**src/rtl/perceptron_sample_loader.sv**
```systemverilog
// Byte-serial sample loader for the perceptron trainer: assembles training bytes into a sample
// buffer, then replays the buffer over a valid/ready stream for a fixed number of epochs.
module perceptron_sample_loader #(
  parameter int unsigned INP_N_SAMPLES = 3,
  parameter int unsigned INP_DIM       = 2,
  parameter int unsigned N_EPOCHS      = 4,
  localparam int unsigned IdxW  = (INP_N_SAMPLES > 1) ? $clog2(INP_N_SAMPLES) : 1,
  localparam int unsigned EpW   = $clog2(N_EPOCHS + 1),
  localparam int unsigned FeatW = $clog2(INP_DIM + 1)
) (
  input  logic                 clk,
  input  logic                 rst,
  input  logic                 in_valid,
  input  logic [7:0]           in_data,
  output logic                 in_ready,
  input  logic                 start,
  input  logic                 clear,
  output logic                 smp_valid,
  input  logic                 smp_ready,
  output logic [4*INP_DIM-1:0] smp_x,
  output logic                 smp_y,
  output logic [IdxW-1:0]      smp_idx,
  output logic                 smp_last,
  output logic [EpW-1:0]       epoch,
  output logic                 busy,
  output logic                 done
);

  typedef enum logic [1:0] {StLoad, StFull, StStream, StDone} state_e;

  localparam logic [IdxW-1:0]  LastIdx   = IdxW'(INP_N_SAMPLES - 1);
  localparam logic [EpW-1:0]   LastEpoch = EpW'(N_EPOCHS - 1);
  localparam logic [FeatW-1:0] LabelPos  = FeatW'(INP_DIM);

  state_e               state_q, state_d;
  logic [FeatW-1:0]     feat_q, feat_d;
  logic [IdxW-1:0]      wr_idx_q, wr_idx_d;
  logic [IdxW-1:0]      rd_idx_q, rd_idx_d;
  logic [EpW-1:0]       epoch_q, epoch_d;
  logic [4*INP_DIM-1:0] x_buf_q [INP_N_SAMPLES];
  logic [INP_N_SAMPLES-1:0] y_buf_q;
  logic                 accept;

  logic                 smp_valid_q, smp_valid_d;
  logic [4*INP_DIM-1:0] smp_x_q, smp_x_d;
  logic                 smp_y_q, smp_y_d;
  logic [IdxW-1:0]      smp_idx_q, smp_idx_d;
  logic                 smp_last_q, smp_last_d;
  logic                 busy_q, busy_d;
  logic                 done_q, done_d;

  // High nibble of each byte is never stored.
  logic unused_in_hi;
  assign unused_in_hi = ^in_data[7:4];

  assign in_ready = (state_q == StLoad);
  // A byte that arrives together with clear is dropped.
  assign accept   = in_valid && in_ready && !clear;

  always_ff @(posedge clk or posedge rst) begin
    if (rst) begin
      state_q  <= StLoad;
      feat_q   <= '0;
      wr_idx_q <= '0;
      rd_idx_q <= '0;
      epoch_q  <= '0;
    end else begin
      state_q  <= state_d;
      feat_q   <= feat_d;
      wr_idx_q <= wr_idx_d;
      rd_idx_q <= rd_idx_d;
      epoch_q  <= epoch_d;
    end
  end

  always_comb begin
    state_d  = state_q;
    feat_d   = feat_q;
    wr_idx_d = wr_idx_q;
    rd_idx_d = rd_idx_q;
    epoch_d  = epoch_q;
    if (clear) begin
      state_d  = StLoad;
      feat_d   = '0;
      wr_idx_d = '0;
      rd_idx_d = '0;
      epoch_d  = '0;
    end else begin
      unique case (state_q)
        StLoad: begin
          if (accept) begin
            if (feat_q == LabelPos) begin
              feat_d = '0;
              if (wr_idx_q == LastIdx) begin
                wr_idx_d = '0;
                state_d  = StFull;
              end else begin
                wr_idx_d = wr_idx_q + IdxW'(1);
              end
            end else begin
              feat_d = feat_q + FeatW'(1);
            end
          end
        end
        StFull, StDone: begin
          if (start) begin
            state_d  = StStream;
            rd_idx_d = '0;
            epoch_d  = '0;
          end
        end
        StStream: begin
          if (smp_ready) begin
            if (rd_idx_q == LastIdx) begin
              rd_idx_d = '0;
              epoch_d  = epoch_q + EpW'(1);
              if (epoch_q == LastEpoch) state_d = StDone;
            end else begin
              rd_idx_d = rd_idx_q + IdxW'(1);
            end
          end
        end
        default: state_d = StLoad;
      endcase
    end
  end

  // Sample storage carries no reset; its contents are only read after a full load.
  always_ff @(posedge clk) begin
    if (accept) begin
      if (feat_q == LabelPos) y_buf_q[wr_idx_q] <= in_data[0];
      for (int d = 0; d < int'(INP_DIM); d++) begin
        if (feat_q == FeatW'(d)) x_buf_q[wr_idx_q][4*d +: 4] <= in_data[3:0];
      end
    end
  end

  // Outputs are registered from the next state so they line up with the state they describe.
  always_comb begin
    smp_valid_d = (state_d == StStream);
    busy_d      = (state_d == StStream);
    done_d      = (state_d == StDone);
    smp_x_d     = smp_x_q;
    smp_y_d     = smp_y_q;
    smp_idx_d   = smp_idx_q;
    if (state_d == StStream) begin
      smp_x_d   = x_buf_q[rd_idx_d];
      smp_y_d   = y_buf_q[rd_idx_d];
      smp_idx_d = rd_idx_d;
    end else if (state_d == StLoad) begin
      smp_x_d   = '0;
      smp_y_d   = 1'b0;
      smp_idx_d = '0;
    end
    smp_last_d = (state_d == StStream) && (rd_idx_d == LastIdx) && (epoch_d == LastEpoch);
  end

  always_ff @(posedge clk or posedge rst) begin
    if (rst) begin
      smp_valid_q <= 1'b0;
      smp_x_q     <= '0;
      smp_y_q     <= 1'b0;
      smp_idx_q   <= '0;
      smp_last_q  <= 1'b0;
      busy_q      <= 1'b0;
      done_q      <= 1'b0;
    end else begin
      smp_valid_q <= smp_valid_d;
      smp_x_q     <= smp_x_d;
      smp_y_q     <= smp_y_d;
      smp_idx_q   <= smp_idx_d;
      smp_last_q  <= smp_last_d;
      busy_q      <= busy_d;
      done_q      <= done_d;
    end
  end

  assign smp_valid = smp_valid_q;
  assign smp_x     = smp_x_q;
  assign smp_y     = smp_y_q;
  assign smp_idx   = smp_idx_q;
  assign smp_last  = smp_last_q;
  assign epoch     = epoch_q;
  assign busy      = busy_q;
  assign done      = done_q;

endmodule

```
**config.mk**
```make
export PLATFORM = asap7
export DESIGN_NAME = perceptron_sample_loader
export DESIGN_NICKNAME = d
export VERILOG_FILES = /design/src/rtl/perceptron_sample_loader.sv
export SDC_FILE = /design/constraint.sdc
export NUM_CORES = 1
export LEC_CHECK = 0
export ABC_AREA = 0
export BUFFER_PORTS_ARGS = -buffer_cell BUFx4_ASAP7_75t_R
export CAP_MARGIN = 15
export CORE_ASPECT_RATIO = 0.7
export CORE_MARGIN = 2.5
export CORE_UTILIZATION = 52
export CORNER = BC
export CTS_BUF_LIST = BUFx4_ASAP7_75t_R
export DETAILED_ROUTE_END_ITERATION = 8
export PLACE_DENSITY = 0.85
export SYNTH_ARGS = -nofsm -noshare
export SYNTH_HDL_FRONTEND = slang
export SYNTH_SLANG_ARGS = --single-unit
export TNS_END_PERCENT = 5
```
**constraint.sdc**
```tcl
# times in ps, capacitances in fF
create_clock -name clk -period 200 [get_ports clk]
set_input_delay 10 -clock clk [delete_from_list [all_inputs] [get_ports clk]]
set_output_delay 10 -clock clk [all_outputs]
set_load 1 [all_outputs]
```
**Word level (Yosys, flattened, before mapping)**

Memories as Yosys holds them, arrays and structs flattened.
Index checks and enable logic that the tools add are counted.

- RAM bits: 24
- Output and inout port bits: 19
- Memories: 1
- Word-level logic and storage cells: 94
- Bits in registers: 28

Memory list:

| memory | depth | width | read ports | clocked after memory_dff | write ports | line | source |
|---|---|---|---|---|---|---|---|
| x_buf_q | 3 | 8 | 1 | 0 | 1 | 40 | `logic [4*INP_DIM-1:0] x_buf_q [INP_N_SAMPLES];` |

- Reductions and logical operators: 17
- Mux-type cells: 45
- Equal/unequal tests: 12
- $lt $le $gt $ge: 3
- $add $sub $neg: 4

Operators by type and width:

| kind | count |
|---|---|
| $mux W2 | 23 |
| $eq A2 B2 Y1 const B | 8 |
| $mux W8 | 2 |
| $mux W3 | 4 |
| $mux W1 | 10 |
| $reduce_bool A2 Y1 | 4 |
| $add A2 B1 Y2 const B | 3 |
| $eq A3 B2 Y1 const B | 2 |
| $logic_not A2 Y1 | 3 |
| $lt A2 B3 Y1 const B | 2 |
| $pmux W2 S3 | 1 |
| $pmux W3 S2 | 1 |
| $logic_and A1 B1 Y1 | 5 |
| $eq A2 B1 Y1 const B | 2 |
| $pmux W2 S2 | 1 |
| $reduce_and A2 Y1 | 2 |
| $add A3 B1 Y3 const B | 1 |
| $bwmux W3 | 1 |
| $reduce_and A3 Y1 | 1 |
| $bmux W1 S2 | 1 |
| $demux W1 S2 | 1 |
| $ge A2 B1 Y1 const B | 1 |
| $reduce_or A2 Y1 | 1 |
| $logic_not A1 Y1 | 1 |

**Depth between registers and ports, before layout**

Gate-level depths: netlist (run 1).

- Depth in word-level cells: 9
- Gate-level depth with buffers: 8

**Least setup slack after synthesis (run 1)**

Ideal clock, no wire load.

- Kind: register to register
- Start point: register state_q[1]
- End point: register smp_y_q (netlist: smp_y)
- Stages on the path, launching flop included: 7
- Data required time: 185.3 ps
- Slack: -9.9 ps
- Path buffers: 1
- Clock period less this slack: 209.9 ps
- Data arrival time: 195.2 ps
- Cells stage by stage: DFFASRHQNx1 > AND2x4 > AND5x2 > AOI22x1 > BUFx6f > AND5x1 > AO211x2

- Longest elaborated chain between the ends: 8

RTL lines:

| element | line | source |
|---|---|---|
| start, declared | 35 | `state_e state_q, state_d;` |
| start signal, assigned | 62 | `state_q <= StLoad;` |
| start signal, assigned | 68 | `state_q <= state_d;` |
| $logic_not A2 Y1 * | 56 | `assign in_ready = (state_q == StLoad);` |
| named net in_ready | 15 | `output logic in_ready,` |
| $logic_and A1 B1 Y1 (2 in series) | 58 | `assign accept = in_valid && in_ready && !clear;` |
| $mux W2 | 91 | `if (accept) begin` |
| $pmux W2 S3 * | 89 | `unique case (state_q)` |
| $mux W2 * | 82 | `if (clear) begin` |
| $eq A2 B2 Y1 or $logic_not A2 Y1 (tied branches) | 146, 150 |  |
| $mux W1 or $reduce_bool A2 Y1 (tied branches) | - |  |
| end signal, assigned | 170 | `smp_y_q <= smp_y_d;` |
| end, declared | 46 | `logic smp_y_q, smp_y_d;` |

The timed path passes the listed nets; every way through them passes the cells marked *. The select of a mux whose other input is x is not followed.
A chain may end at the register's enable or synchronous reset.

**Worst setup path after layout (run 1)**

- Start point: register state_q[0]
- End point: register smp_x_q[3] (netlist: smp_x[3])

- Longest elaborated chain between the ends: 8

RTL lines:

| element | line | source |
|---|---|---|
| $logic_not A2 Y1 | 56, 89 |  |
| $logic_and A1 B1 Y1 (2 in series) | 58 |  |
| $mux W2 | 91 |  |
| $pmux W2 S3 | 89 |  |
| $mux W2 | 82 |  |
| $eq A2 B2 Y1 or $logic_not A2 Y1 (tied branches) | 146, 150 |  |
| $mux W8 or $reduce_bool A2 Y1 (tied branches) | - |  |
| end signal, assigned | 169 | `smp_x_q <= smp_x_d;` |
| end, declared | 45 | `logic [4*INP_DIM-1:0] smp_x_q, smp_x_d;` |

Parallel ways exist; a longest one is shown, timed or not.

==> run metrics, run 1 <==
flop-to-flop setup slack=-3 ps; root buf cell=BUFx4; Crit Reg-Reg Startpoint=state_q[0]; Slew HR=74.9%; Hold Fails Final Rpt=0; Yosys reg bits=52; Skew-Pair Late Insertion Delay=44 ps; LEAKAGE=28.1 nW; Routed WL per cell=1.81 µm; critical path peak fanout=9; clock net sink count=52; Port Buffers=28; Area contributors post-synth=DFFASRHQNx1 25%, DFFHQNx1 21%, AO21x1 6.5%, INVx1 6.0%, OR3x1 4.9%; Slew Limit Fails=0; Seq/Total Area, Yosys=46.0%; CP peak stage delay=61 ps; CTS tree=done; largest net degree at the start of global routing=20; worst hold start=start; DP HPWL=577 µm; routed vias=2814; fmax=4.93 GHz; routed wl M3=324 µm; Crit-path slowest cell=DFFASRHQNx1; drt initial violations=85; Num CTS Buffers=5; Peak supply drop=0.00570 V; Final period util=101%; Remaining Overflow, GRT=0; post-synth top area share=25.1%; worst-path cell chain=INVx2 -> AO31x2 -> AO211x2 -> INVx4 -> BUFx6f -> OR3x1 -> AO32x1; final setup violation count=9; total power=708 µW; die area=184 µm²; status=complete, but fails checks; kind of critical path=register to register; count leader, synth=INVx1; crit path from=state_q[0]; placed insts=392; Worst Path Buf+Inv=3; Yosys cell types=34; GR Util All Layers=4.86%; Comb pwr share=19.2%; Bufs on Longest Clock Path=2; post-synthesis async set-or-reset flop share=48.1%; Post-Layout Cell Count=419; Gate Count Post-Synth=283; first-pass GRT wire length=1200 µm; Worst setup endpoint=smp_x[3]; Worst EP arrival=243 ps; vias in the first global route=2395; Clk pin slew, worst setup/hold paths=23 ps; WHS=2.03 ps; antenna cells=0; sw frac=29.5%; First-pass DRT Iterations=3; min cycle time layout=203 ps; Crit. path cell count=7; WL final=758 µm; skew final=3.52 ps; required time of the critical path=240 ps; Die X=15.2 µm; Seq pwr share=53.8%; drt drc=0; initial core utilization=55.3%; Power Dens Cells=15300 nW/µm²; Die Y=12.1 µm; max-cap viol count=0; Final WS setup=-2.79 ps; DRT M2 WL=324 µm; RR Endpoint=smp_x[3]; top cell type by total area after synthesis=DFFASRHQNx1; Worst R2R Path Depth=7; commonest cells in the netlist=52 x INVx1, 28 x AO21x1, 27 x DFFHQNx1; Post-synth top flop=DFFHQNx1; Hold WC Path Type=input port to register; Pint=499 µW; share of cells above drive strength 1=32.0%; failing checks=negative setup slack; DR WL M4=87 µm; Vias per Instance=6.72; top-level port count=33; Syn Area/Cell=0.133 µm²; area grow syn2layout=22.7%; RSZ-0062 raised after global routing=true; H-tree levels=2; worst-margin pin slew=80.4 ps; CP top delay family=compound AO/OA/AOI/OAI gates; CP Launch Type=register; Nets=382; Routed Antenna Nets=0; num rows=25; clock share of power=27.0%; max layer used=M5; Syn. warnings=1; Post-Syn Area=37.7 µm²; CP endpoint kind=register; Net Switching=209 µW; RD Place Congestion=0.592; core area=68.2 µm²
## power groups by stage
stage	sequential, mW	clock [mW]	combinational [mW]
3_3_place_gp	0.393	0	0.126
2_1_floorplan	0.392	0	0.105
5_1_grt	0.383	0.204	0.142
3_5_place_dp	0.393	0	0.128
6_report	0.381	0.191	0.136
4_1_cts	0.381	0.193	0.135
## state kept, by name (all words and copies together) (netlist names)
| name | cells |
|---|---|
| x_buf_q | 24 |
| smp_x | 8 |
| epoch | 3 |
| y_buf_q | 3 |
| feat_q | 2 |
| rd_idx_q | 2 |
| smp_idx | 2 |
| state_q | 2 |
| wr_idx_q | 2 |
| busy | 1 |
| done | 1 |
| smp_last | 1 |
| smp_y | 1 |
## layout by cell type, fill, tap and decap left out, types with 6 or more instances in the layout
cell | netlist | routed
AO21x1 | 28 | 28
TIEHIx1 | 1 | 25
AO32x1 | 11 | 11
NOR2x1 | 12 | 12
AND3x1 | 18 | 18
INVx1 | 52 | 52
AND2x2 | 12 | 12
OA211x2 | 9 | 9
NAND2x1 | 12 | 12
BUFx3 | 1 | 20
BUFx2 | 10 | 13
OA21x2 | 9 | 9
OR3x1 | 21 | 21
DFFASRHQNx1 | 25 | 25
DFFHQNx1 | 27 | 27
AND5x1 | 6 | 6
BUFx4 | 0 | 33
## how the worst min path moves through the flow
stage	to	slack, ps	cells past startpoint
final	done	2	3
after global routing	done	2	3
after CTS	done	0.1	3
after detailed placement	smp_x[3]	35	2
after global placement	smp_x[3]	34	2
after floorplan	x_buf_q[2][1]	14	1
## worst min-delay path: cells and delay by family
| kind | cells | cell delay (ps) |
|---|---|---|
| compound gates | 1 | 13 |
| buf+inv | 1 | 17 |
| simple gates | 1 | 20 |
## logic make-up after synthesis
group / after synthesis / synth area share [%]
AO/OA/AOI/OAI: 70 / 21.4
XOR/XNOR: 1 / 0.425
buffers and inverters: 69 / 9.55
flip-flops: 52 / 46.0
other: 1 / 0.116
AND/OR/NAND/NOR: 90 / 22.5
## repair_timing
action                                  CTS  global route
gates cloned                              0             1
pin swaps                                 0             1
setup buffers                             0             5
resized for setup                         2             0
endpoints found under the setup margin   10            11
hold endpoints to repair                 45             0
hold buffers                             13             0
## final cells by class
class,instances,area [µm²]
Clock buffer,5,0.510
Clock inverter,3,0.190
Fill cell,344,21.9
Inverter,56,2.55
Multi-Input combinational cell,162,16.8
Sequential cell,52,17.4
Tap cell,50,1.46
Tie cell,25,1.09
Timing Repair Buffer,66,6.28
## per-stage QoR
step                      setup WS [ps]  setup TNS [ps]  util, %  cell area [µm²]
after detailed placement          0.127               0     64.5             44.0
final                             -2.79           -14.0     67.9             46.3
after floorplan                   -7.29           -14.4        -             38.8
after CTS                         -1.25           -2.09     67.0             45.7
after global placement            0.621               0     64.5             44.0
after global routing              -4.72           -34.8     67.9             46.3
## routing by layer
metal | global-route usage (%) | up-vias
M7 | 0 | -
M6 | 0 | 0
M5 | 1.32 | 0
M4 | 1.37 | 19
M3 | 8.21 | 198
M2 | 12.8 | 1488
M1 | - | 1109
(Power assumes the default switching activity.)
==> inputs of run 2 (changes only) <==
--- a/config.mk
+++ b/config.mk
@@ -14,7 +14,7 @@
 export CORNER = BC
 export CTS_BUF_LIST = BUFx4_ASAP7_75t_R
 export DETAILED_ROUTE_END_ITERATION = 8
-export PLACE_DENSITY = 0.85
+export PLACE_DENSITY = 0.82
 export SYNTH_ARGS = -nofsm -noshare
 export SYNTH_HDL_FRONTEND = slang
 export SYNTH_SLANG_ARGS = --single-unit
==> constraint.sdc (replaced) <==
# times in ps, capacitances in fF
create_clock -name clk -period 250 [get_ports clk]
set_input_delay 12.5 -clock clk [delete_from_list [all_inputs] [get_ports clk]]
set_output_delay 12.5 -clock clk [all_outputs]
set_load 1 [all_outputs]
==> run metrics, run 2 (synthesized netlist as in run 1, its figures left out) <==
worst-path cell chain=AND2x4 -> AND5x2 -> AOI22x1 -> AOI21x1 -> AO32x1; Most flops, register=x_buf_q; num rows=25 (unchanged); Die X=15.2 µm (unchanged); final setup violation count=0 (-9); LEAKAGE=24.5 nW (-13%); Slew HR=51.8% (-23 points); setup_tns=0 ps (+14.0 ps); core area=68.2 µm² (unchanged); GR Util All Layers=4.71% (-0.15 points); WL final=713 µm (-5.9%); clock share of power=28.2% (+1.2 points); Bufs on Longest Clock Path=2 (unchanged); initial core utilization=55.3% (unchanged); Post-Place Setup Slack=29.1 ps (+28.9 ps); CTS tree=done; fillers=361 (+4.9%); sw frac=27.8% (-1.7 points); root buf cell=BUFx4; share of cells above drive strength 1=26.4% (-5.6 points); status=complete, no violations; Port Buffers=28 (unchanged); CP endpoint kind=register; most common cell after layout, fill and taps aside=INVx1; First-pass DRT Iterations=3 (unchanged); Final period util=90.9% (-11 points); CP Launch Type=register; Die Y=12.1 µm (unchanged); Remaining Overflow, GRT=0 (unchanged); largest net degree at the start of global routing=26 (+30%); Power Dens Cells=13100 nW/µm² (-15%); Comb pwr share=18.2% (-1.0 points); Hold Fails Final Rpt=0 (unchanged); area grow syn2layout=15.6%; DP HPWL=542 µm (-6.1%); drt initial violations=54 (-36%); post_cts resized=0 (-2); Crit-path slowest cell=DFFASRHQNx1; Pint=411 µW (-18%); fmax=4.40 GHz (-11%); total power=570 µW (-20%); Slew Limit Fails=0 (unchanged); Skew-Pair Late Insertion Delay=43 ps (about the same); worst-margin pin slew=154 ps (+73.9 ps); routed vias=2690 (-4.4%); Routed WL per cell=1.82 µm (+0.80%); top-level port count=33 (unchanged); Seq pwr share=53.6% (-0.2 points); Vias per Instance=6.88 (+2.4%); Nets=354 (-7.3%); critical path peak fanout=15 (+6); RSZ-0062 raised after global routing=false; leading cell types in the layout, fill and taps excluded=53 x INVx1, 35 x BUFx4, 28 x AO21x1; required time of the critical path=280 ps (+40 ps); Clk pin slew, worst setup/hold paths=21 ps (-2 ps); Num CTS Buffers=5 (unchanged); vias in the first global route=2322 (-3.0%); kind of critical path=register to register; antenna cells=0 (unchanged); min cycle time layout=227 ps (+24.4 ps); Net Switching=158 µW (-24%); Hold-fix buffers, CTS=9 (-4); RD Place Congestion=0.574 (-3.1%); max reg flops=24 (unchanged); die area=184 µm² (unchanged); clock net sink count=52 (unchanged); max-cap viol count=0 (unchanged); drt drc=0 (unchanged); Hold WC Path Type=input port to register; CP peak stage delay=63 ps (+2 ps); Post-CTS Setup Inserts=0 (unchanged); Worst EP arrival=258 ps (+15 ps); Final WS setup=22.8 ps (+25.6 ps); skew final=3.23 ps (-0.288 ps); Worst Path Buf+Inv=0 (-3); Peak supply drop=0.00510 V (-11%); CP top delay family=compound AO/OA/AOI/OAI gates; H-tree levels=2 (unchanged); Routed Antenna Nets=0 (unchanged); first-pass GRT wire length=1150 µm (-3.6%)
run 2: cell types whose count changed in the layout (fill, tap and decap cells not counted), sizes merged:
| cell | before | now |
|---|---|---|
| AOI21 | 4 | 3 |
| BUF | 71 | 46 |
| INV | 59 | 57 |
run 2: per-layer routing:
metal	global-route usage [%]	wire length, µm	share of wire, %
M7	0	0	0
M6	0	0	0
M5	0.934	16	2.2
M4	1.86	89	12
M3	7.50	288	40
M2	12.8	319	45
run 2: worst reg2reg max path, delay by kind of cell (launching register included):
| kind | cells | stage delay, ps |
|---|---|---|
| compound gates | 3 | 96 |
| flops | 1 | 62 |
| simple gates | 2 | 56 |
run 2: path summary, 6_finish.rpt:
kind	from	end	slack, ps	depth (start not counted)
setup / recovery	state_q[1]	smp_x[3]	23	5
hold / removal	in_data[1]	x_buf_q[1][1]	3	3
setup reg to reg	state_q[1]	smp_x[3]	23	5
hold reg to reg	y_buf_q[2]	y_buf_q[2]	45	2
max in group asynchronous	rst	rd_idx_q[0]	215	2
min in group asynchronous	rst	smp_x[0]	10	2
run 2: area by class of cell:
cell class              instances  area [µm²]  share of cell area [%]
flip-flops and latches         52        17.4                    39.8
tie cells                      25        1.09                    2.51
repair buffers                 39        3.69                    8.46
well taps                      50        1.46                    3.34
inverters                      56        2.52                    5.79
clock buffers                   7       0.714                    1.64
multi-input cells             161        16.7                    38.4
clock inverters                 1      0.0437                   0.100
run 2: metrics by stage:
stage | instance area (µm²) | utilization, % | hold WS, ps | instances
final | 43.6 | 64.0 | 2.68 | 391
after global routing | 43.6 | 64.0 | 1.81 | 391
after CTS | 43.6 | 64.0 | 2.32 | 391
after detailed placement | 42.2 | 61.9 | 36.3 | 374
after global placement | 42.2 | 61.9 | 35.2 | 374
after floorplan | 38.8 | - | 16.1 | 307
run 2: power groups by stage:
stage               combinational (mW)  clock (mW)  sequential [mW]
floorplan                       0.0838           0            0.313
global placement                0.0983           0            0.314
detailed placement              0.0991           0            0.315
CTS                              0.103       0.162            0.305
global route                     0.109       0.169            0.306
finish                           0.104       0.160            0.305
==> inputs of run 3 (changes only) <==
--- a/config.mk
+++ b/config.mk
@@ -10,11 +10,11 @@
 export CAP_MARGIN = 15
 export CORE_ASPECT_RATIO = 0.7
 export CORE_MARGIN = 2.5
-export CORE_UTILIZATION = 52
+export CORE_UTILIZATION = 45
 export CORNER = BC
 export CTS_BUF_LIST = BUFx4_ASAP7_75t_R
 export DETAILED_ROUTE_END_ITERATION = 8
-export PLACE_DENSITY = 0.82
+export PLACE_DENSITY = 0.74
 export SYNTH_ARGS = -nofsm -noshare
 export SYNTH_HDL_FRONTEND = slang
 export SYNTH_SLANG_ARGS = --single-unit
==> constraint.sdc (replaced) <==
# times in ps, capacitances in fF
create_clock -name clk -period 250 [get_ports clk]
set_input_delay 12.5 -clock clk [delete_from_list [all_inputs] [get_ports clk]]
set_output_delay 12.5 -clock clk [all_outputs]
set_load 0.5 [all_outputs]
==> run metrics, run 3 (synthesized netlist as in run 1, its figures left out) <==
Worst EP arrival=262 ps (+5 ps); DP HPWL=550 µm (+1.5%); fillers=411 (+14%); Num CTS Buffers=5 (unchanged); LEAKAGE=24.6 nW (+0.27%); max reg flops=24 (unchanged); kind of critical path=register to register; clock net sink count=52 (unchanged); critical path peak fanout=15 (unchanged); Peak supply drop=0.00467 V (-8.3%); sw frac=29.3% (+1.5 points); Most flops, register=x_buf_q; Pint=396 µW (-3.6%); status=complete, no violations; skew final=3.36 ps (+0.132 ps); antenna cells=0 (unchanged); First-pass DRT Iterations=2 (-1); Comb pwr share=18.4% (+0.2 points); drt initial violations=62 (+15%); Net Switching=164 µW (+3.8%); CTS tree=done; Final WS setup=18.6 ps (-4.13 ps); fmax=4.32 GHz (-1.8%); top-level port count=33 (unchanged); CP endpoint kind=register; total power=561 µW (-1.5%); worst hold start=in_data[2]; Final period util=92.5% (+1.7 points); root buf cell=BUFx4; Bufs on Longest Clock Path=2 (unchanged); RD Place Congestion=0.577 (+0.63%); share of cells above drive strength 1=26.9% (+0.51 points); Remaining Overflow, GRT=0 (unchanged); leading cell types in the layout, fill and taps excluded=52 x INVx1, 33 x BUFx4, 28 x AO21x1; Seq pwr share=54.4% (+0.8 points); Hold Fails Final Rpt=0 (unchanged); area grow syn2layout=16.0%; clock share of power=27.2% (-1.0 points); Clk pin slew, worst setup/hold paths=21 ps (about the same); largest net degree at the start of global routing=26 (unchanged); most common cell after layout, fill and taps aside=INVx1; WHS=1.78 ps (-0.895 ps); Post-Place Setup Slack=24.9 ps (-4.16 ps); Skew-Pair Late Insertion Delay=44 ps (about the same); Post-CTS Setup Inserts=0 (unchanged); Routed WL per cell=1.85 µm (+1.6%); max-cap viol count=0 (unchanged); Hold WC Path Type=input port to register; Routed Antenna Nets=0 (unchanged); first-pass GRT wire length=1160 µm (+0.52%); post_cts resized=0 (unchanged); Nets=355 (+0.28%); register area=17.4 µm² (unchanged); area occupied by multi-input gates=16.7 µm² (unchanged); worst-margin pin slew=157 ps (+2.83 ps); GR Util All Layers=4.37% (-0.34 points); min cycle time layout=231 ps (+4.13 ps); crit path from=state_q[0]; CP Launch Type=register; Power Dens Cells=12800 nW/µm² (-1.9%); drt drc=0 (unchanged); initial core utilization=47.7% (-7.7 points); routed vias=2615 (-2.8%); WL final=734 µm (+2.9%); H-tree levels=2 (unchanged); final setup violation count=0 (unchanged); num rows=27 (+8.0%); Slew HR=50.9% (-0.89 points); core area=79.1 µm² (+16%); Port Buffers=28 (unchanged); vias in the first global route=2199 (-5.3%); Crit Reg-Reg Startpoint=state_q[0]; setup_tns=0 ps (unchanged); Die Y=12.7 µm (+4.4%); die area=202 µm² (+9.7%); Die X=15.9 µm (+5.0%); required time of the critical path=281 ps (about the same); Vias per Instance=6.60 (-4.0%); RSZ-0062 raised after global routing=false; Slew Limit Fails=0 (unchanged)
run 3: path summary, 6_finish.rpt:
kind                       slack, ps  cells past startpoint            end
min in group asynchronous          8                      2       smp_x[2]
min                                2                      3  x_buf_q[2][2]
min reg2reg                       45                      2     y_buf_q[2]
max in group asynchronous        214                      2    wr_idx_q[0]
max reg2reg                       19                      5       smp_x[1]
max                               19                      5       smp_x[1]
run 3: per-stage QoR:
step	util (%)	instance area (µm²)	instances
global route	55.3	43.7	396
finish	55.3	43.7	396
detailed placement	53.6	42.4	379
floorplan	-	38.8	307
CTS	55.3	43.7	396
global placement	53.6	42.4	379
run 3: worst max-delay path: stages, from the launching register on:
cell and delay [ps]:
DFFASRHQNx1 57, AND2x4 21, AND5x2 39, AOI22x1 34, AOI21x1 36, AO32x1 27
run 3: power by group through the flow:
stage	logic [mW]	clock network, mW	registers, mW
5_1_grt	0.109	0.165	0.306
2_1_floorplan	0.0838	0	0.313
3_5_place_dp	0.0993	0	0.314
6_report	0.103	0.153	0.305
4_1_cts	0.103	0.154	0.305
3_3_place_gp	0.0987	0	0.314
run 3: repair_timing:
item,4_1_cts,5_1_grt
hold buffers,9,0
hold endpoints to repair,30,0
endpoints found under the setup margin,0,0
run 3: cell type report:
class	count	area share (%)
Clock inverter	3	0.433
Tap cell	54	3.60
Tie cell	25	2.50
Inverter	56	5.77
Multi-Input combinational cell	161	38.2
Timing Repair Buffer	40	8.63
Clock buffer	5	1.17
Sequential cell	52	39.7
run 3: per-layer routing:
layer / track usage, % / routed length, µm
M7: 0 / 0
M3: 6.87 / 294
M2: 11.8 / 326
M5: 1.42 / 25
M6: 0 / 0
M4: 1.42 / 86
